The PDK used here is ASAP7 with modified .lib files: the timing, capacitance and power values were changed, while the .lef, .gds and wire RC files are unchanged. All results below are for the modified .lib, and differ from what the original PDK gives.

## src/rtl/vga_draw_arbiter_pkg.sv

```systemverilog
// -----------------------------------------------------------------------------
// vga_draw_arbiter_pkg
// Shared definitions for the VGA pixel-port arbiter and its clients:
//   - requester index constants (index 0 has the highest priority)
//   - arbiter state encoding
//   - default coordinate / colour widths of the 320x240 VGA adapter
// -----------------------------------------------------------------------------
package vga_draw_arbiter_pkg;

  // Requester slots on the arbiter; lower index wins when several ask at once.
  localparam int REQ_SCREEN  = 0;
  localparam int REQ_MAZE    = 1;
  localparam int REQ_SPECIAL = 2;
  localparam int REQ_DRAW    = 3;
  localparam int REQ_ERASE   = 4;
  localparam int NUM_ENGINES = 5;

  // Default pixel-port widths.
  localparam int DEF_XW = 9;
  localparam int DEF_YW = 9;
  localparam int DEF_CW = 3;

  typedef enum logic [1:0] {
    IDLE    = 2'd0,
    GRANT   = 2'd1,
    RELEASE = 2'd2
  } arb_state_e;

  // Saturating increment for counters that must never wrap.
  function automatic logic [31:0] sat_inc32(input logic [31:0] v, input logic [31:0] max);
    return (v >= max) ? max : v + 32'd1;
  endfunction

endpackage

```

## src/rtl/vga_draw_arbiter_priority_encoder_onehot.sv

```systemverilog
// -----------------------------------------------------------------------------
// priority_encoder_onehot
// Fixed-priority encoder: the lowest set bit of req wins.
// Ports:
//   req    in  N   request vector
//   onehot out N   one-hot of the winning index (all zero when no request)
//   idx    out IW  binary winning index (0 when no request)
//   valid  out 1   at least one request bit set
// Purely combinational; also usable by the game FSM for its own job selection.
// -----------------------------------------------------------------------------
module priority_encoder_onehot #(
  parameter int N  = 5,
  parameter int IW = (N > 1) ? $clog2(N) : 1
) (
  input  logic [N-1:0]  req,
  output logic [N-1:0]  onehot,
  output logic [IW-1:0] idx,
  output logic          valid
);

  // Scan from the top down so the lowest set index is the last to overwrite.
  always_comb begin
    onehot = '0;
    idx    = '0;
    for (int i = N - 1; i >= 0; i--) begin
      if (req[i]) begin
        onehot    = '0;
        onehot[i] = 1'b1;
        idx       = IW'(i);
      end
    end
    valid = |req;
  end

endmodule

```

## src/rtl/vga_draw_arbiter.sv

```systemverilog
// -----------------------------------------------------------------------------
// vga_draw_arbiter
// Registered, handshaked arbiter that shares the single VGA pixel-write port
// among the drawing engines. A grant is held for a whole drawing job and only
// the granted engine's coordinates/colour reach the adapter.
//
// Ports:
//   clk, resetn       clock, synchronous active-low reset
//   req  [NUM_REQ]    per-engine job request (level, held for the job)
//   done [NUM_REQ]    per-engine one-cycle job-complete pulse
//   x_in/y_in/colour_in  packed per-engine pixel data, engine i at [i*W +: W]
//   grant [NUM_REQ]   one-hot grant, zero when idle
//   x/y/colour/plot   registered pixel write to vga_adapter
//   busy              arbiter not idle
//   timeout_err       sticky: some grant was force-released
//   pix_count         pixels plotted in the current / most recent grant
//
// Timing: pixel data is registered, so outputs lag the engine by one cycle.
// plot is the registered "previous cycle was GRANT" flag: it is low in the
// first GRANT cycle (nothing captured yet) and high in the RELEASE cycle,
// which carries the pixel presented during the completing cycle.
// -----------------------------------------------------------------------------
module vga_draw_arbiter
  import vga_draw_arbiter_pkg::*;
#(
  parameter int NUM_REQ     = 5,
  parameter int XW          = DEF_XW,
  parameter int YW          = DEF_YW,
  parameter int CW          = DEF_CW,
  parameter int TIMEOUT_CYC = 131072,
  parameter int CNT_W       = 17
) (
  input  logic                  clk,
  input  logic                  resetn,
  input  logic [NUM_REQ-1:0]    req,
  input  logic [NUM_REQ-1:0]    done,
  input  logic [NUM_REQ*XW-1:0] x_in,
  input  logic [NUM_REQ*YW-1:0] y_in,
  input  logic [NUM_REQ*CW-1:0] colour_in,
  output logic [NUM_REQ-1:0]    grant,
  output logic [XW-1:0]         x,
  output logic [YW-1:0]         y,
  output logic [CW-1:0]         colour,
  output logic                  plot,
  output logic                  busy,
  output logic                  timeout_err,
  output logic [CNT_W-1:0]      pix_count
);

  localparam int IW = (NUM_REQ > 1) ? $clog2(NUM_REQ) : 1;
  localparam int TW = (TIMEOUT_CYC > 1) ? $clog2(TIMEOUT_CYC) : 1;
  localparam logic [TW-1:0] TMO_LAST = TW'(TIMEOUT_CYC - 1);

  // Per-engine views of the packed input buses.
  logic [NUM_REQ-1:0][XW-1:0] x_arr;
  logic [NUM_REQ-1:0][YW-1:0] y_arr;
  logic [NUM_REQ-1:0][CW-1:0] c_arr;
  assign x_arr = x_in;
  assign y_arr = y_in;
  assign c_arr = colour_in;

  arb_state_e          state_q, state_d;
  logic [NUM_REQ-1:0]  grant_q, grant_d;
  logic [IW-1:0]       gidx_q, gidx_d;
  logic [XW-1:0]       x_q, x_d;
  logic [YW-1:0]       y_q, y_d;
  logic [CW-1:0]       colour_q, colour_d;
  logic                plot_q, plot_d;
  logic [CNT_W-1:0]    pix_q, pix_d;
  logic [TW-1:0]       tmo_q, tmo_d;
  logic                terr_q, terr_d;

  // Winner among the current requests; only consulted in IDLE.
  logic [NUM_REQ-1:0] win_oh;
  logic [IW-1:0]      win_idx;
  logic               win_vld;

  priority_encoder_onehot #(
    .N  (NUM_REQ),
    .IW (IW)
  ) u_penc (
    .req    (req),
    .onehot (win_oh),
    .idx    (win_idx),
    .valid  (win_vld)
  );

  // Release checks use the one-hot grant so done/req on other engines are
  // masked off; done together with a dropped req is still one release.
  logic own_done, own_req, tmo_hit, rel;
  assign own_done = |(done & grant_q);
  assign own_req  = |(req & grant_q);
  assign tmo_hit  = (tmo_q == TMO_LAST);
  assign rel      = own_done | ~own_req | tmo_hit;

  // State register plus all datapath flops.
  always_ff @(posedge clk) begin
    if (!resetn) begin
      state_q  <= IDLE;
      grant_q  <= '0;
      gidx_q   <= '0;
      x_q      <= '0;
      y_q      <= '0;
      colour_q <= '0;
      plot_q   <= 1'b0;
      pix_q    <= '0;
      tmo_q    <= '0;
      terr_q   <= 1'b0;
    end else begin
      state_q  <= state_d;
      grant_q  <= grant_d;
      gidx_q   <= gidx_d;
      x_q      <= x_d;
      y_q      <= y_d;
      colour_q <= colour_d;
      plot_q   <= plot_d;
      pix_q    <= pix_d;
      tmo_q    <= tmo_d;
      terr_q   <= terr_d;
    end
  end

  // Next-state logic.
  always_comb begin
    state_d = state_q;
    unique case (state_q)
      IDLE:    if (win_vld) state_d = GRANT;
      GRANT:   if (rel)     state_d = RELEASE;
      RELEASE:              state_d = IDLE;
      default:              state_d = IDLE;
    endcase
  end

  // Output / datapath logic.
  always_comb begin
    grant_d  = grant_q;
    gidx_d   = gidx_q;
    tmo_d    = tmo_q;
    pix_d    = pix_q;
    terr_d   = terr_q;
    // Any GRANT cycle captures a pixel, so the next cycle plots it.
    plot_d   = (state_q == GRANT);
    x_d      = '0;
    y_d      = '0;
    colour_d = '0;
    case (state_q)
      IDLE: begin
        if (win_vld) begin
          grant_d = win_oh;
          gidx_d  = win_idx;
          tmo_d   = '0;
          pix_d   = '0;
        end
      end
      GRANT: begin
        x_d      = x_arr[gidx_q];
        y_d      = y_arr[gidx_q];
        colour_d = c_arr[gidx_q];
        // Counted on the edge where plot rises, so pix_count tracks plot.
        if (pix_q != '1) pix_d = pix_q + 1'b1;
        if (rel) begin
          grant_d = '0;
          if (tmo_hit) terr_d = 1'b1;
        end else begin
          tmo_d = tmo_q + 1'b1;
        end
      end
      default: ;
    endcase
  end

  assign grant       = grant_q;
  assign x           = x_q;
  assign y           = y_q;
  assign colour      = colour_q;
  assign plot        = plot_q;
  assign busy        = (state_q != IDLE);
  assign timeout_err = terr_q;
  assign pix_count   = pix_q;

endmodule

```

## config.mk

```make
export PLATFORM = asap7
export DESIGN_NAME = vga_draw_arbiter
export DESIGN_NICKNAME = d
export VERILOG_FILES = /design/src/rtl/vga_draw_arbiter_pkg.sv /design/src/rtl/vga_draw_arbiter_priority_encoder_onehot.sv /design/src/rtl/vga_draw_arbiter.sv
export SDC_FILE = /design/constraint.sdc
export NUM_CORES = 1
export LEC_CHECK = 0
export BUFFER_PORTS_ARGS = -buffer_cell BUFx2_ASAP7_75t_R
export CORE_MARGIN = 1
export CORE_UTILIZATION = 45
export CORNER = TC
export DETAILED_ROUTE_END_ITERATION = 8
export GPL_ROUTABILITY_DRIVEN = 0
export PLACE_DENSITY = 0.7
export RECOVER_POWER = 100
export SYNTH_ARGS = -nofsm -noshare
export SYNTH_HDL_FRONTEND = slang
export SYNTH_SLANG_ARGS = --single-unit
export TC_NLDM_LIB_FILES = /design/modified/asap7sc7p5t_AO_RVT_TT_nldm_211120.lib /design/modified/asap7sc7p5t_INVBUF_RVT_TT_nldm_220122.lib /design/modified/asap7sc7p5t_OA_RVT_TT_nldm_211120.lib /design/modified/asap7sc7p5t_SIMPLE_RVT_TT_nldm_211120.lib /design/modified/asap7sc7p5t_SEQ_RVT_TT_nldm_220123.lib
```

## constraint.sdc

```tcl
# times in ps, capacitances in fF
create_clock -name clk -period 500 [get_ports clk]
set_input_delay 125 -clock clk [delete_from_list [all_inputs] [get_ports clk]]
set_output_delay 125 -clock clk [all_outputs]
set_load 3 [all_outputs]
```

## asap7_excerpts/config.mk

```make
# Some lines of asap7/config.mk
# A value set with ?= is a default, which the design's own settings replace.
export DONT_USE_CELLS          = *x1p*_ASAP7* *xp*_ASAP7*
export DONT_USE_CELLS          += SDF* ICG*
export MIN_ROUTING_LAYER       ?= M2
export MIN_CLK_ROUTING_LAYER   ?= M4
export MAX_ROUTING_LAYER       ?= M7
```

## asap7_excerpts/tech.lef

```lef
# Some lines of asap7/lef/asap7_tech_1x_201209.lef
LAYER M2
  TYPE ROUTING ;
  DIRECTION HORIZONTAL ;
  WIDTH 0.018 ;
  PITCH 0.045 0.036 ;
END M2
LAYER M3
  TYPE ROUTING ;
  DIRECTION VERTICAL ;
  PITCH 0.036 ;
  WIDTH 0.018 ;
END M3
LAYER M4
  TYPE ROUTING ;
  DIRECTION HORIZONTAL ;
  PITCH 0.048 ;
  WIDTH 0.024 ;
END M4
LAYER M5
  TYPE ROUTING ;
  DIRECTION VERTICAL ;
  PITCH 0.048 ;
  WIDTH 0.024 ;
END M5
LAYER M6
  TYPE ROUTING ;
  DIRECTION HORIZONTAL ;
  PITCH 0.064 ;
  WIDTH 0.032 ;
END M6
LAYER M7
  TYPE ROUTING ;
  DIRECTION VERTICAL ;
  PITCH 0.064 ;
  WIDTH 0.032 ;
  TYPE ROUTING ;
  DIRECTION VERTICAL ;
END M7
# Some lines of asap7/lef/asap7sc7p5t_28_R_1x_220121a.lef
SITE asap7sc7p5t
  CLASS CORE ;
  SIZE 0.054 BY 0.270 ;
END asap7sc7p5t
```

## asap7_excerpts/setRC.tcl

```tcl
# Some lines of asap7/setRC.tcl
# kohm/um and fF/um, for estimates until the routed wires are extracted.
set_layer_rc -layer M2 -resistance 4.62311E-02 -capacitance 1.84542E-01
set_layer_rc -layer M3 -resistance 3.63251E-02 -capacitance 1.53955E-01
set_layer_rc -layer M4 -resistance 2.03083E-02 -capacitance 1.89434E-01
set_layer_rc -layer M5 -resistance 1.93005E-02 -capacitance 1.71593E-01
set_layer_rc -layer M6 -resistance 1.18619E-02 -capacitance 1.76146E-01
set_layer_rc -layer M7 -resistance 1.25311E-02 -capacitance 1.47030E-01
set_wire_rc -signal -resistance 3.23151E-02 -capacitance 1.73323E-01
set_wire_rc -clock -resistance 5.13971E-02 -capacitance 1.44549E-01
```

## asap7_excerpts/modified/cells.lib

```liberty
/* modified .lib: these are not the original PDK's values */
/* Excerpt of the modified library that the flow read. It holds, for a selection of cell families,
   the type with the most total area after synthesis of the first run. It also covers part of the
   worst setup path after layout of the first run. Some of that path's arcs have their delay table,
   with only the index points near the path's slews and loads. Of an arc's conditions, only those
   that set its delay on the path are kept. The other tables are samples, cut to their first index
   points. Units and nominal conditions, the same in each file, are given once. Everything else is
   left out. */
/* /design/modified/asap7sc7p5t_AO_RVT_TT_nldm_211120.lib (modified) */
library (asap7sc7p5t_AO_RVT_TT_nldm_211120) {
  delay_model : table_lookup;
  capacitive_load_unit (1,ff);
  leakage_power_unit : "1pW";
  time_unit : "1ps";
  voltage_unit : "1V";
  nom_voltage : 0.7;
  lu_table_template (delay_template_7x7_x1) {
    variable_1 : input_net_transition;
    variable_2 : total_output_net_capacitance;
  }
  power_lut_template (power_template_7x7_x1) {
    variable_1 : input_transition_time;
    variable_2 : total_output_net_capacitance;
  }
  cell (AO21x1_ASAP7_75t_R) {
    area : 0.08748;
    leakage_power () {
      value : 120.12;
    }
    pin (Y) {
      direction : output;
      function : "(A1 * A2) + (B)";
      max_capacitance : 46.08;
      internal_power () {
        related_pin : "B";
        when : "(!A1 * !A2)";
        rise_power (power_template_7x7_x1) {
          index_1 ("5, 10, 20");
          index_2 ("0.72, 1.44");
          values ( \
            "0.109158, 0.113536", \
            "0.104665, 0.108796", \
            "0.100263, 0.103744" \
          );
        }
      }
    }
    pin (A1) {
      direction : input;
      capacitance : 0.67835;
    }
    pin (A2) {
      direction : input;
      capacitance : 0.695424;
    }
    pin (B) {
      direction : input;
      capacitance : 0.696299;
    }
  }
  cell (AO22x1_ASAP7_75t_R) {
    area : 0.13122;
    pin (Y) {
      direction : output;
      function : "(A1 * A2) + (B1 * B2)";
      max_capacitance : 46.08;
      timing () {
        related_pin : "A2";
        timing_sense : positive_unate;
        timing_type : combinational;
        when : "(A1 * !B1 * B2)";
        cell_rise (delay_template_7x7_x1) {
          index_1 ("40, 80");
          index_2 ("0.72, 1.44");
          values ( \
            "31.8018, 35.4712", \
            "39.4461, 43.2104" \
          );
        }
      }
    }
    pin (A1) {
      direction : input;
      capacitance : 0.455409;
    }
    pin (A2) {
      direction : input;
      capacitance : 0.498463;
    }
    pin (B1) {
      direction : input;
      capacitance : 0.484257;
    }
    pin (B2) {
      direction : input;
      capacitance : 0.516599;
    }
  }
  cell (AOI21x1_ASAP7_75t_R) {
    area : 0.11664;
    pin (Y) {
      direction : output;
      function : "(!A1 * !B) + (!A2 * !B)";
      max_capacitance : 23.04;
      timing () {
        related_pin : "A2";
        timing_sense : negative_unate;
        timing_type : combinational;
        cell_rise (delay_template_7x7_x1) {
          index_1 ("20, 40, 80");
          index_2 ("0.72, 1.44, 2.88, 5.76");
          values ( \
            "14.1163, 17.1697, 22.8172, 33.9947", \
            "17.6764, 21.3561, 27.8388, 39.3208", \
            "22.7222, 27.3163, 35.4464, 48.9634" \
          );
        }
      }
    }
    pin (A1) {
      direction : input;
      capacitance : 1.35727;
    }
    pin (A2) {
      direction : input;
      capacitance : 1.17521;
    }
    pin (B) {
      direction : input;
      capacitance : 1.38393;
    }
  }
}
/* /design/modified/asap7sc7p5t_INVBUF_RVT_TT_nldm_220122.lib (modified) */
library (asap7sc7p5t_INVBUF_RVT_TT_nldm_211120) {
  lu_table_template (delay_template_7x7_x1) {
    variable_1 : input_net_transition;
    variable_2 : total_output_net_capacitance;
  }
  cell (BUFx2_ASAP7_75t_R) {
    area : 0.0729;
    leakage_power () {
      value : 267.395;
    }
    pin (Y) {
      direction : output;
      function : "A";
      max_capacitance : 92.16;
    }
    pin (A) {
      direction : input;
      capacitance : 0.603735;
    }
  }
  cell (BUFx3_ASAP7_75t_R) {
    area : 0.08748;
    pin (Y) {
      direction : output;
      function : "A";
      max_capacitance : 92.16;
      timing () {
        related_pin : "A";
        timing_sense : positive_unate;
        timing_type : combinational;
        cell_rise (delay_template_7x7_x1) {
          index_1 ("10, 20, 40");
          index_2 ("5.76, 11.52, 23.04, 46.08");
          values ( \
            "21.5868, 28.762, 42.741, 70.5316", \
            "24.5345, 31.6327, 45.6168, 73.4103", \
            "29.4198, 36.6075, 50.5766, 78.2374" \
          );
        }
      }
    }
    pin (A) {
      direction : input;
      capacitance : 0.711437;
    }
  }
  cell (INVx1_ASAP7_75t_R) {
    area : 0.04374;
    leakage_power () {
      value : 91.5743;
    }
    pin (Y) {
      direction : output;
      function : "!A";
      max_capacitance : 46.08;
      timing () {
        related_pin : "A";
        timing_sense : negative_unate;
        timing_type : combinational;
        cell_rise (delay_template_7x7_x1) {
          index_1 ("5, 10, 20");
          index_2 ("0.72, 1.44, 2.88");
          values ( \
            "9.04837, 12.892, 20.4039", \
            "11.3962, 15.2168, 22.6799", \
            "15.1871, 20.0019, 27.7256" \
          );
        }
      }
    }
    pin (A) {
      direction : input;
      capacitance : 0.551736;
    }
  }
}
/* /design/modified/asap7sc7p5t_OA_RVT_TT_nldm_211120.lib (modified) */
library (asap7sc7p5t_OA_RVT_TT_nldm_211120) {
  lu_table_template (delay_template_7x7_x1) {
    variable_1 : input_net_transition;
    variable_2 : total_output_net_capacitance;
  }
  cell (OA21x2_ASAP7_75t_R) {
    area : 0.10206;
    pin (Y) {
      direction : output;
      function : "(A1 * B) + (A2 * B)";
      max_capacitance : 92.16;
      timing () {
        related_pin : "B";
        timing_sense : positive_unate;
        timing_type : combinational;
        when : "(A1 * !A2)";
        cell_rise (delay_template_7x7_x1) {
          index_1 ("10, 20");
          index_2 ("1.44, 2.88");
          values ( \
            "21.7964, 25.2886", \
            "23.9708, 27.4574" \
          );
        }
      }
    }
    pin (A1) {
      direction : input;
      capacitance : 0.560231;
    }
    pin (A2) {
      direction : input;
      capacitance : 0.59074;
    }
    pin (B) {
      direction : input;
      capacitance : 0.578381;
    }
  }
  cell (OAI22x1_ASAP7_75t_R) {
    area : 0.1458;
    leakage_power () {
      value : 190.02;
    }
    pin (Y) {
      direction : output;
      function : "(!A1 * !A2) + (!B1 * !B2)";
      max_capacitance : 46.08;
    }
    pin (A1) {
      direction : input;
      capacitance : 1.08097;
    }
    pin (A2) {
      direction : input;
      capacitance : 1.22028;
    }
    pin (B1) {
      direction : input;
      capacitance : 0.988535;
    }
    pin (B2) {
      direction : input;
      capacitance : 1.13301;
    }
  }
}
/* /design/modified/asap7sc7p5t_SIMPLE_RVT_TT_nldm_211120.lib (modified) */
library (asap7sc7p5t_SIMPLE_RVT_TT_nldm_211120) {
  lu_table_template (delay_template_7x7_x1) {
    variable_1 : input_net_transition;
    variable_2 : total_output_net_capacitance;
  }
  power_lut_template (power_template_7x7_x1) {
    variable_1 : input_transition_time;
    variable_2 : total_output_net_capacitance;
  }
  cell (AND4x1_ASAP7_75t_R) {
    area : 0.10206;
    leakage_power () {
      value : 138.192;
    }
    pin (Y) {
      direction : output;
      function : "(A * B * C * D)";
      max_capacitance : 46.08;
      timing () {
        related_pin : "A";
        timing_sense : positive_unate;
        timing_type : combinational;
        cell_rise (delay_template_7x7_x1) {
          index_1 ("5, 10");
          index_2 ("0.72, 1.44");
          values ( \
            "43.8509, 50.7193", \
            "45.7303, 52.6575" \
          );
        }
      }
    }
    pin (A) {
      direction : input;
      capacitance : 0.725436;
    }
    pin (B) {
      direction : input;
      capacitance : 0.674076;
    }
    pin (C) {
      direction : input;
      capacitance : 0.670151;
    }
    pin (D) {
      direction : input;
      capacitance : 0.69269;
    }
  }
  cell (NAND2x1_ASAP7_75t_R) {
    area : 0.08748;
    leakage_power () {
      value : 124.993;
    }
    pin (Y) {
      direction : output;
      function : "(!A) + (!B)";
      max_capacitance : 46.08;
      timing () {
        related_pin : "A";
        timing_sense : negative_unate;
        timing_type : combinational;
        cell_rise (delay_template_7x7_x1) {
          index_1 ("5, 10, 20");
          index_2 ("0.72, 1.44");
          values ( \
            "9.13185, 11.7403", \
            "10.6414, 13.3355", \
            "13.8606, 16.504" \
          );
        }
      }
      internal_power () {
        related_pin : "B";
        rise_power (power_template_7x7_x1) {
          index_1 ("5, 10");
          index_2 ("0.72, 1.44");
          values ( \
            "0.172567, 0.179431", \
            "0.165778, 0.171156" \
          );
        }
      }
    }
    pin (A) {
      direction : input;
      capacitance : 1.11891;
    }
    pin (B) {
      direction : input;
      capacitance : 1.11907;
    }
  }
  cell (NOR2x1_ASAP7_75t_R) {
    area : 0.08748;
    leakage_power () {
      value : 114.888;
    }
    pin (Y) {
      direction : output;
      function : "(!A * !B)";
      max_capacitance : 46.08;
      timing () {
        related_pin : "A";
        timing_sense : negative_unate;
        timing_type : combinational;
        cell_rise (delay_template_7x7_x1) {
          index_1 ("5, 10");
          index_2 ("0.72, 1.44, 2.88");
          values ( \
            "10.0658, 13.1087, 19.1032", \
            "11.6966, 14.7635, 20.7891" \
          );
        }
      }
    }
    pin (A) {
      direction : input;
      capacitance : 0.961306;
    }
    pin (B) {
      direction : input;
      capacitance : 0.976493;
    }
  }
  cell (OR3x1_ASAP7_75t_R) {
    area : 0.08748;
    leakage_power () {
      value : 139.289;
    }
    pin (Y) {
      direction : output;
      function : "(A) + (B) + (C)";
      max_capacitance : 46.08;
    }
    pin (A) {
      direction : input;
      capacitance : 0.703896;
    }
    pin (B) {
      direction : input;
      capacitance : 0.658144;
    }
    pin (C) {
      direction : input;
      capacitance : 0.658484;
    }
  }
  cell (OR4x1_ASAP7_75t_R) {
    area : 0.10206;
    pin (Y) {
      direction : output;
      function : "(A) + (B) + (C) + (D)";
      max_capacitance : 46.08;
      timing () {
        related_pin : "C";
        timing_sense : positive_unate;
        timing_type : combinational;
        cell_fall (delay_template_7x7_x1) {
          index_1 ("40, 80");
          index_2 ("5.76, 11.52");
          values ( \
            "85.2405, 111.296", \
            "94.0876, 120.276" \
          );
        }
      }
    }
    pin (A) {
      direction : input;
      capacitance : 0.709448;
    }
    pin (B) {
      direction : input;
      capacitance : 0.656707;
    }
    pin (C) {
      direction : input;
      capacitance : 0.651855;
    }
    pin (D) {
      direction : input;
      capacitance : 0.675006;
    }
  }
}
/* /design/modified/asap7sc7p5t_SEQ_RVT_TT_nldm_220123.lib (modified) */
library (asap7sc7p5t_SEQ_RVT_TT_nldm_220123) {
  lu_table_template (delay_template_7x7) {
    variable_1 : input_net_transition;
    variable_2 : total_output_net_capacitance;
  }
  power_lut_template (passive_power_template_7x1) {
    variable_1 : input_transition_time;
  }
  cell (DFFHQNx1_ASAP7_75t_R) {
    area : 0.2916;
    leakage_power () {
      value : 353.795;
    }
    pin (QN) {
      direction : output;
      function : "IQN";
      max_capacitance : 46.08;
      timing () {
        related_pin : "CLK";
        timing_sense : non_unate;
        timing_type : rising_edge;
        cell_fall (delay_template_7x7) {
          index_1 ("20, 40");
          index_2 ("1.44, 2.88, 5.76, 11.52");
          values ( \
            "81.2335, 93.3733, 111.521, 141.646", \
            "89.4526, 101.59, 119.74, 149.888" \
          );
        }
      }
    }
    pin (CLK) {
      direction : input;
      capacitance : 0.569683;
      internal_power () {
        when : "(!D * !QN)";
        fall_power (passive_power_template_7x1) {
          index_1 ("5, 10, 20");
          values ( \
            "0.413163, 0.410692, 0.406444" \
          );
        }
      }
    }
    pin (D) {
      direction : input;
      capacitance : 0.670586;
    }
    ff (IQN,IQNN) {
      clocked_on : "CLK";
      next_state : "!D";
    }
  }
}
```

(results with the modified .lib)
The excerpt's cells in the synthesized netlist of the first run:

Cells by type
* DFFHQNx1: count 67, area of all instances 19.537 um2
* AO21x1: count 81, area of all instances 7.086 um2
* NAND2x1: count 39, area of all instances 3.412 um2
* OAI22x1: count 21, area of all instances 3.062 um2
* INVx1: count 59, area of all instances 2.581 um2
* AND4x1: count 25, area of all instances 2.552 um2
* OA21x2: count 24, area of all instances 2.449 um2
* BUFx2: count 31, area of all instances 2.260 um2
* OR3x1: count 16, area of all instances 1.400 um2
* OR4x1: count 11, area of all instances 1.123 um2
* NOR2x1: count 9, area of all instances 0.787 um2
* AOI21x1: count 6, area of all instances 0.700 um2
* AO22x1: count 2, area of all instances 0.262 um2
* BUFx3: count 1, area of all instances 0.087 um2
* other types (19): count 89, area of all instances 10.293 um2
* total: count 481, area of all instances 57.591 um2

Slew, load and delay along the final worst setup path of the first run:

Extracted parasitics: loads include the wires, and delays are computed at the effective capacitance, not at the whole load.

* path kind: reg2reg
* clock arrival at the launching flip-flop: 57.7 ps

Arc by arc
* DFFHQNx1: pins CLK -> QN, transitions rise -> fall, input wire delay 0.0 ps, input transition 20.7 ps, load capacitance 3.19 fF, cell delay 95.5 ps
* OR4x1: pins C -> Y, transitions fall -> fall, input wire delay 0.2 ps, input transition 54.8 ps, load capacitance 6.15 fF, cell delay 89.9 ps
* OR4x1: pins D -> Y, transitions fall -> fall, input wire delay 0.6 ps, input transition 69.1 ps, load capacitance 3.32 fF, cell delay 77.9 ps
* OR3x1: pins C -> Y, transitions fall -> fall, input wire delay 0.4 ps, input transition 44.8 ps, load capacitance 3.91 fF, cell delay 64.1 ps
* AOI21x1: pins A2 -> Y, transitions fall -> rise, input wire delay 0.6 ps, input transition 46.4 ps, load capacitance 2.01 fF, cell delay 24.9 ps
* BUFx3: pins A -> Y, transitions rise -> rise, input wire delay 0.1 ps, input transition 30.7 ps, load capacitance 14.12 fF, cell delay 35.7 ps
* AO22x1: pins A2 -> Y, transitions rise -> rise, input wire delay 3.4 ps, input transition 45.6 ps, load capacitance 1.30 fF, cell delay 35.8 ps
* OA21x2: pins B -> Y, transitions rise -> rise, input wire delay 0.1 ps, input transition 18.9 ps, load capacitance 0.78 fF, cell delay 22.1 ps

* arrival time: 509.2 ps
* required time: 542.8 ps
* slack: 33.6 ps

(results with the modified .lib)
==> reports/qor.csv, run 1 <==
stage,metric,value,unit
layout,drive_above_1_share,40.5,%
logic_synthesis,synth_cell_types,33,
global_routing,grtUsagem3,16.9,%
power_and_ir_drop,p_leak,95.0,nW
power_and_ir_drop,powerDensity,4650,mW/mm^2
worst_setup_path,critical_path_class,flop to flop,
power_and_ir_drop,p_total,0.334,mW
global_routing,grt_pass1_vias,4737,
drt,drtPass1Iterations,6,
sta,slew_viol_final,0,
worst_setup_path,crit_start,pix_count[2],
worst_setup_path,cp-start-kind,flop,
global_routing,busiest_layer,M2,
drt,post_drt_wl_per_cell,1.87,um
drt,drc_errors,0,
global_routing,globalRouteOverflowTotal,0,
worst_setup_path,crit_required,543,ps
worst_setup_path,endpoint,pix_count[12],
sta,fin_crit,466,ps
placed_design,placedInstanceArea,70.5,um^2
worst_setup_path,cp-end-kind,flop,
logic_synthesis,ys_ff_latch,67,
worst_setup_path,reg2reg_from,pix_count[2],
worst_setup_path,r2r_setup_slack,34,ps
sta,timing.slew.headroom,32.7,%
sta,fin_crit_sh,93.3,%
sta,setup_viol,0,
sta,tightest_slew,215,ps
worst_setup_path,reg2reg_depth,7,
logic_synthesis,netlist_area,57.6,um^2
logic_synthesis,synth_cells,481,
clocking,htree_levels,3,
clocking,cts_num_sinks,67,
drt,ant_nets,0,
logic_synthesis,synth_nets,598,
clocking,cts_hold_buf,0,
layout,finish.instance_area,71.8,um^2
worst_setup_path,timing.rr.end,pix_count[12],
logic_synthesis,syn-mean-instance-area,0.120,um^2
clocking,cts_root_buf,BUFx4,
layout,fin_nets,752,
floorplanning,io_pins,163,
clocking,cts_buffers,9,
sta,rsz0062_at_grt,false,
job,maxCapViolCount,0,
worst_setup_path,worstPathArrival,509,ps
global_routing,use_m4,2.73,%
worst_hold_path,hold_class,flop to flop,
floorplanning,dieArea,177,um^2
global_routing,grt_start_max_net_pins,65,
floorplanning,rows,41,
clocking,clkTransAtPathRegs,21,ps
sta,finalClockSkew,4.02,ps
placed_design,dp_hpwl,1020,um
power_and_ir_drop,ir_worst_vdd,2.20,mV
clocking,cts_setup_buffers,0,
global_routing,grt_pass1_wl,2170,um
global_routing,m2_usage,21.7,%
drt,drt_wl_total,1350,um
floorplanning,start_util,46.1,%
clocking,cts_tree,built,
clocking,ctsResizeCount,0,
sta,tns,0,ps
sta,layout_setup_ws,33.6,ps
drt,vias,4972,
placed_design,place_inst,706,
worst_setup_path,cp_max_fo,16,
layout,final_common_cell,BUFx2,
clocking,clk_latency,58,ps
layout,area_growth,24.6,%
placed_design,dp_worst_setup_slack,33.6,ps
drt,drt-initial-drc-count,102,
floorplanning,dieWidth,13.3,um
global_routing,track_usage,9.32,%
layout,final_cell_mix,"169 x BUFx2, 81 x AO21x1, 64 x DFFHQNx1, 62 x INVx1, 39 x NAND2x1",
logic_synthesis,ys_warn_count,1,
sta,final_hold_viol_count,0,
floorplanning,die_y,13.3,um
layout,stdcell_count,722,
logic_synthesis,yosysSeqAreaShare,33.9,%
layout,diodes,0,
placed_design,io_buffers,162,
run_status,status,finished clean,
clocking,clockBufferDepth,2,
floorplanning,core-area,125,um^2
drt,via_per_inst,6.89,
sta,fmax,2140,MHz
power breakdown:
group | leakage (nW) | internal, mW | switching, mW
Clock | 3.05 | 0.0261 | 0.0622
Combinational | 68.9 | 0.0439 | 0.0765
Sequential | 23.1 | 0.122 | 0.00335
Total | 95.0 | 0.192 | 0.142
flip-flops by register name (all words and copies together), names as in the netlist:
name	cells
grant	5
plot	1
gidx_q	3
timeout_err	1
y	9
state_q	2
tmo_q	17
pix_count	17
x	9
colour	3
stage by stage:
| stage | hold WS (ps) | util, % |
|---|---|---|
| after global routing | 80.2 | 57.5 |
| after floorplan | 74.1 | - |
| after CTS | 77.4 | 57.6 |
| final | 77.4 | 57.5 |
| after detailed placement | 76.6 | 56.5 |
| after global placement | 76.0 | 56.5 |
cell families (layout without fill, tap and decap cells):
kind of cell           count (synthesis)  after routing  synth area share (%)
AOI/OAI and AO/OA                    172            172                  32.8
and+or+nand+nor                      148            148                  24.0
buffers and inverters                 94            253                  9.32
DFF                                   67             67                  33.9
how the worst min path moves through the flow:
stage                     startpoint        to  slack (ps)  cells past startpoint
after floorplan             tmo_q[3]  tmo_q[3]          74                      1
after global placement      tmo_q[3]  tmo_q[3]          76                      1
after detailed placement    tmo_q[3]  tmo_q[3]          77                      1
after CTS                   tmo_q[3]  tmo_q[3]          77                      1
after global routing        tmo_q[3]  tmo_q[3]          80                      1
final                       tmo_q[3]  tmo_q[3]          77                      1
per-layer routing:
layer,vias to the layer above,wire length (um)
M1,2000,-
M2,2510,531
M3,379,585
M4,83,149
M5,0,81
M6,0,0
M7,-,0
critical path: stages, from the launching register on:
cell and delay (ps):
DFFHQNx1 95, OR4x1 90, OR4x1 78, OR3x1 64, AOI21x1 25, BUFx3 36
AO22x1 36, OA21x2 22
layout make-up:
type,instances,area (um^2)
fill,701,53.2
inverter,59,2.58
timing repair buffer,178,13.1
clock buffer,11,1.15
multi-input combinational,320,32.7
clock inverter,5,0.277
tap,82,2.39
sequential,67,19.6
cells in the mapped netlist, drive strengths merged:
| library cell | instances | area share (%) |
|---|---|---|
| AO21 | 82 | 12 |
| DFFHQN | 67 | 34 |
| INV | 59 | 4.5 |
| NAND2 | 39 | 5.9 |
| BUF | 35 | 4.8 |
| AND2 | 29 | 4.4 |
| AND4 | 25 | 4.4 |
| OA21 | 24 | 4.3 |
| OAI22 | 21 | 5.3 |
| OR3 | 16 | 2.4 |
| OAI21 | 14 | 2.8 |
| AOI22 | 13 | 3.3 |
| OR4 | 12 | 2.2 |
| NOR2 | 9 | 1.4 |
| AND3 | 7 | 1.1 |
| AOI21 | 6 | 1.2 |
| OR5 | 4 | 0.81 |
| OA211 | 3 | 0.61 |
| OR2 | 3 | 0.46 |
| AND5 | 2 | 0.41 |
| AO22 | 2 | 0.46 |
| NOR3 | 2 | 0.56 |
| AO211 | 1 | 0.41 |
| AO222 | 1 | 0.30 |
| AO31 | 1 | 0.41 |
| AO32 | 1 | 0.20 |
| AOI211 | 1 | 0.30 |
| OA222 | 1 | 0.30 |
| OA31 | 1 | 0.38 |
No activity file was read; power rests on OpenSTA's default activity.
==> run 2: changes to the inputs <==
- CELL_PAD_IN_SITES_DETAIL_PLACEMENT: not set -> 2
- CELL_PAD_IN_SITES_GLOBAL_PLACEMENT: not set -> 2
- CORE_UTILIZATION: 45 -> 31
- PLACE_DENSITY: 0.7 -> 0.79
- clock period: 500 -> 440 ps (I/O delays scaled with it)
(results with the modified .lib)
==> run 2 against run 1 <==
  * Global-route usage down 0.80 points
  * Largest cell class unchanged
  * Non-clock buffer count up 23
  * Clock power up 57%
  * Clock skew up 0.33 ps
  * Worst hold slack worse by 6.0 ps
  * Sequential share of layout area down 1.2 points
  * Cell area up 4.7%
  * First-iteration DRC count down 58%
  * Critical path depth down 1
  * Register-to-register slack worse by 17 ps
  * Core utilization down 16 points
==> reports/qor.csv, run 2 (same netlist as run 1, synthesis figures left out) <==
stage,metric,value,unit,change
sta,fmax,2360,MHz,+10%
worst_setup_path,cp-start-kind,flop,,
sta,fin_hold_ws,71.3,ps,-6.05 ps
worst_setup_path,cp-end-kind,flop,,
worst_hold_path,hp-start,req[0],,
worst_setup_path,path_cells,OR4x1 -> OR4x1 -> OR3x1 -> AO21x1 -> AND3x1 -> AO32x1,,
worst_setup_path,cpMaxStageDelayCell,DFFHQNx1,,
clocking,clk_latency,59,ps,about the same
sta,setup_viol,0,,unchanged
clocking,htree_levels,3,,unchanged
power_and_ir_drop,p_leak,106,nW,+11%
drt,drt_wl_total,1730,um,+28%
power_and_ir_drop,powerDensity,5610,mW/mm^2,+21%
layout,final_cell_mix,"182 x BUFx2, 81 x AO21x1, 64 x DFFHQNx1, 59 x INVx1, 39 x NAND2x1",,
sta,finalClockSkew,4.36,ps,+0.335 ps
clocking,cts_tree,built,,
worst_setup_path,crit_required,494,ps,-49 ps
worst_setup_path,r2r_setup_slack,16,ps,-17 ps
global_routing,grt_start_max_net_pins,64,,-1.5%
floorplanning,die_y,15.6,um,+17%
worst_setup_path,reg2reg_from,tmo_q[5],,
layout,final_common_cell,BUFx2,,
power_and_ir_drop,p_total,0.422,mW,+26%
floorplanning,dieArea,244,um^2,+38%
clocking,ctsResizeCount,0,,unchanged
sta,fin_crit_sh,96.3,%,+3.0 points
worst_setup_path,timing.rr.end,grant[0],,
power_and_ir_drop,ir_worst_vdd,1.84,mV,-16%
placed_design,dp_worst_setup_slack,13.9,ps,-19.7 ps
worst_setup_path,cpMostUsedCell,OR4x1,,
sta,timing.slew.headroom,60.2,%,+27 points
floorplanning,dieWidth,15.6,um,+17%
clocking,clkTransAtPathRegs,24,ps,+3 ps
sta,tightest_slew,127,ps,-87.8 ps
clocking,cts_num_sinks,67,,unchanged
clocking,cts_hold_buf,0,,unchanged
placed_design,io_buffers,162,,unchanged
worst_setup_path,critPathMaxStageDelay,91,ps,-5 ps
global_routing,track_usage,8.52,%,-0.80 points
layout,area_growth,30.5,%,
sta,final_hold_viol_count,0,,unchanged
layout,stdcell_count,763,,+5.7%
sta,slew_viol_final,0,,unchanged
worst_hold_path,hold_depth,2,,+1
clocking,cts_root_buf,BUFx4,,
floorplanning,start_util,31.5,%,-15 points
layout,drive_above_1_share,43.1,%,+2.7 points
drt,ant_nets,0,,unchanged
worst_setup_path,reg2reg_depth,6,,-1
floorplanning,rows,50,,+22%
sta,fin_crit,424,ps,-42.6 ps
global_routing,grt_pass1_wl,2680,um,+24%
worst_hold_path,hold_class,input pin to flop,,
clocking,cts_buffers,9,,unchanged
worst_setup_path,critical_path_class,flop to flop,,
drt,vias,5196,,+4.5%
worst_setup_path,crit_start,tmo_q[5],,
floorplanning,io_pins,163,,unchanged
worst_hold_path,whs_endpoint,grant[0],,
placed_design,place_inst,746,,+5.7%
drt,via_per_inst,6.81,,-1.1%
layout,fin_nets,775,,+3.1%
job,maxCapViolCount,0,,unchanged
global_routing,grt_pass1_vias,5219,,+10%
worst_setup_path,cp_max_fo,5,,-11
sta,layout_setup_ws,16.2,ps,-17.4 ps
sta,rsz0062_at_grt,false,,
run_status,status,finished clean,,
layout,diodes,0,,unchanged
layout,fillerInstances,1223,,+74%
placed_design,dp_hpwl,1340,um,+31%
drt,post_drt_wl_per_cell,2.26,um,+21%
global_routing,globalRouteOverflowTotal,0,,unchanged
drt,drtPass1Iterations,3,,-3
clocking,cts_setup_buffers,0,,unchanged
worst_setup_path,worstPathArrival,478,ps,-31 ps
drt,drc_errors,0,,unchanged
drt,drt-initial-drc-count,43,,-58%
clocking,clockBufferDepth,2,,unchanged
floorplanning,core-area,183,um^2,+46%
layout,fin_util,41.1,%,-16 points
## run 2: power breakdown
group	internal, mW	leakage [nW]	total (mW)	switching [mW]
clock network	0.0599	6.12	0.139	0.0787
registers	0.138	23.1	0.143	0.00430
logic	0.0511	76.7	0.140	0.0893
## run 2: cell type report
type | count | area [um^2] | area share [%]
tap | 100 | 2.92 | 3.88
inverter | 59 | 2.58 | 3.43
timing repair buffer | 201 | 15.0 | 20.0
clock buffer | 15 | 2.26 | 3.01
sequential | 67 | 19.6 | 26.1
clock inverter | 1 | 0.0729 | 0.0970
multi-input combinational | 320 | 32.7 | 43.5
## run 2: stage by stage
step                TNS, ps  cell area [um^2]
floorplan             -16.5              57.6
global placement          0              73.3
detailed placement        0              73.3
CTS                       0              75.6
global route              0              75.2
finish                    0              75.2
## run 2: worst max-delay path by stage
stage                   end  slack, ps  cells after the start
4_1_cts            grant[0]          7                      6
6_report           grant[0]         16                      6
5_1_grt            grant[0]          4                      6
3_3_place_gp       grant[0]         22                      6
3_5_place_dp       grant[0]         14                      6
2_1_floorplan  pix_count[2]         -4                      7
## run 2: critical path, delay by kind of cell, from the launching register on
family | cells | cell delay, ps
AND/OR/NAND/NOR | 4 | 254
flip-flops | 1 | 91
AO/OA/AOI/OAI | 2 | 73
## run 2: per-layer routing
| metal | routed length, um | vias up | share of wire [%] | GRT usage (%) |
|---|---|---|---|---|
| M1 | - | 2046 | - | - |
| M2 | 695 | 2805 | 40 | 19.5 |
| M3 | 808 | 274 | 47 | 16.8 |
| M4 | 159 | 71 | 9.2 | 2.56 |
| M5 | 64 | 0 | 3.7 | 2.68 |
| M6 | 0 | 0 | 0 | 0 |
| M7 | 0 | - | 0 | 0 |
==> run 3: changes to the inputs <==
- MAX_ROUTING_LAYER: not set -> M5
(results with the modified .lib)
==> run 3 against run 2 <==
  * Combinational power is essentially flat
  * Critical path type unchanged
  * Sequential share of layout area grew 0.37 points
  * Largest cell class unchanged
  * Global-route usage grew 2.6 points
  * Power shrank 9.5%
  * Cell area shrank 1.4%
==> reports/qor.csv, run 3 (same netlist as run 1, synthesis figures left out) <==
stage,metric,value,unit,change
run_status,status,finished clean,,
layout,final_cell_mix,"182 x BUFx2, 81 x AO21x1, 64 x DFFHQNx1, 62 x INVx1, 39 x NAND2x1",,
sta,timing.slew.headroom,56.9,%,-3.3 points
floorplanning,core-area,183,um^2,unchanged
worst_setup_path,critical_path.top_delay_family,simple AND/OR/NAND/NOR gates,,
worst_setup_path,cpMaxStageDelayCell,DFFHQNx1,,
clocking,cts_root_buf,BUFx4,,
sta,tns,0,ps,unchanged
worst_setup_path,cp_num_buf_inv,0,,unchanged
drt,drtPass1Iterations,3,,unchanged
clocking,cts_buffers,9,,unchanged
drt,drt-initial-drc-count,77,,+79%
floorplanning,rows,50,,unchanged
sta,fin_crit,422,ps,-1.99 ps
drt,post_drt_wl_per_cell,2.27,um,+0.19%
global_routing,grt_pass1_vias,5197,,-0.42%
placed_design,dp_hpwl,1350,um,+0.65%
drt,via_per_inst,6.80,,-0.20%
worst_setup_path,cp-start-kind,flop,,
drt,ant_nets,0,,unchanged
worst_setup_path,worstPathArrival,474,ps,-4 ps
clocking,clockBufferDepth,2,,unchanged
drt,wl_m3,787,um,-2.6%
clocking,clk_latency,58,ps,about the same
power_and_ir_drop,powerDensity,5150,mW/mm^2,-8.2%
power_and_ir_drop,ir_worst_vdd,1.44,mV,-22%
worst_setup_path,critical_path_class,flop to flop,,
power_and_ir_drop,p_leak,102,nW,-3.2%
sta,tightest_slew,138,ps,+10.5 ps
sta,finalClockSkew,3.34,ps,-1.02 ps
drt,drc_errors,0,,unchanged
sta,setup_viol,0,,unchanged
global_routing,grt_start_max_net_pins,64,,unchanged
global_routing,globalRouteOverflowTotal,0,,unchanged
worst_setup_path,crit_required,493,ps,-2 ps
sta,final_hold_viol_count,0,,unchanged
clocking,cts_tree,built,,
layout,diodes,0,,unchanged
sta,fin_crit_sh,95.9,%,-0.45 points
worst_hold_path,hold_class,input pin to flop,,
placed_design,placedInstanceArea,73.3,um^2,unchanged
worst_setup_path,critPathMaxStageDelay,89,ps,about the same
sta,rsz0062_at_grt,false,,
worst_setup_path,cpMostUsedCell,OR4x1,,
layout,area_growth,28.7,%,
global_routing,grt_pass1_wl,2680,um,about the same
placed_design,io_buffers,162,,unchanged
drt,wl_m4,147,um,-7.5%
floorplanning,dieArea,244,um^2,unchanged
drt,vias,5179,,-0.33%
floorplanning,io_pins,163,,unchanged
floorplanning,start_util,31.5,%,unchanged
drt,wirelength_m2,715,um,+2.9%
sta,slew_viol_final,0,,unchanged
clocking,cts_num_sinks,67,,unchanged
clocking,clkTransAtPathRegs,21,ps,-2 ps
power_and_ir_drop,p_total,0.382,mW,-9.5%
floorplanning,dieWidth,15.6,um,unchanged
clocking,ctsResizeCount,0,,unchanged
job,maxCapViolCount,0,,unchanged
sta,fmax,2370,MHz,+0.47%
drt,drt_wl_total,1730,um,about the same
layout,fin_nets,775,,unchanged
layout,final_common_cell,BUFx2,,
layout,finish.instance_area,74.1,um^2,-1.4%
worst_setup_path,path_cells,OR4x1 -> OR4x1 -> OR3x1 -> AO21x1 -> AND3x1 -> AO32x1,,
layout,drive_above_1_share,42.6,%,-0.54 points
floorplanning,die_y,15.6,um,unchanged
worst_setup_path,cp-end-kind,flop,,
worst_setup_path,cp_max_fo,5,,unchanged
clocking,htree_levels,3,,unchanged
global_routing,track_usage,11.1,%,+2.6 points
[run 3: repair_timing]
item / 4_1_cts / 5_1_grt
endpoints found under the hold margin: 0 / 0
setup endpoints to repair: 0 / 1
setup buffers: 0 / 1
hold buffers: 0 / 0
[run 3: final cells by class]
class                   count  area, um^2
fillers                  1229         109
multi-input cells         320        32.7
flip-flops and latches     67        19.6
repair buffers            201        15.0
well taps                 100        2.92
inverters                  59        2.58
clock buffers               9       0.919
clock inverters             6       0.365
[run 3: power by group]
group	total, mW	internal (mW)	switching, mW
registers	0.143	0.138	0.00433
clock network	0.0986	0.0257	0.0729
logic	0.140	0.0511	0.0891
total	0.382	0.215	0.166
[run 3: path summary, 6_finish.rpt]
path	slack [ps]	endpoint	depth (start not counted)	start
setup / recovery	18	grant[0]	6	tmo_q[5]
hold / removal	72	grant[0]	2	req[0]
setup reg to reg	18	grant[0]	6	tmo_q[5]
hold reg to reg	78	tmo_q[3]	1	tmo_q[3]
[run 3: per-stage QoR]
step	setup slack [ps]	std cells	util, %	hold WS (ps)
6_report	18.2	762	40.5	72.4
5_1_grt	4.65	762	40.5	68.5
4_1_cts	10.6	761	40.7	69.7
3_5_place_dp	15.7	746	40.0	76.9
3_3_place_gp	22.3	746	40.0	76.7
2_1_floorplan	-3.79	481	-	74.1
[run 3: routing by layer]
metal | track usage (%) | share of wire (%)
M2 | 19.8 | 41
M3 | 16.3 | 46
M4 | 2.38 | 8.5
M5 | 3.30 | 4.5
M6 | - | 0
M7 | - | 0
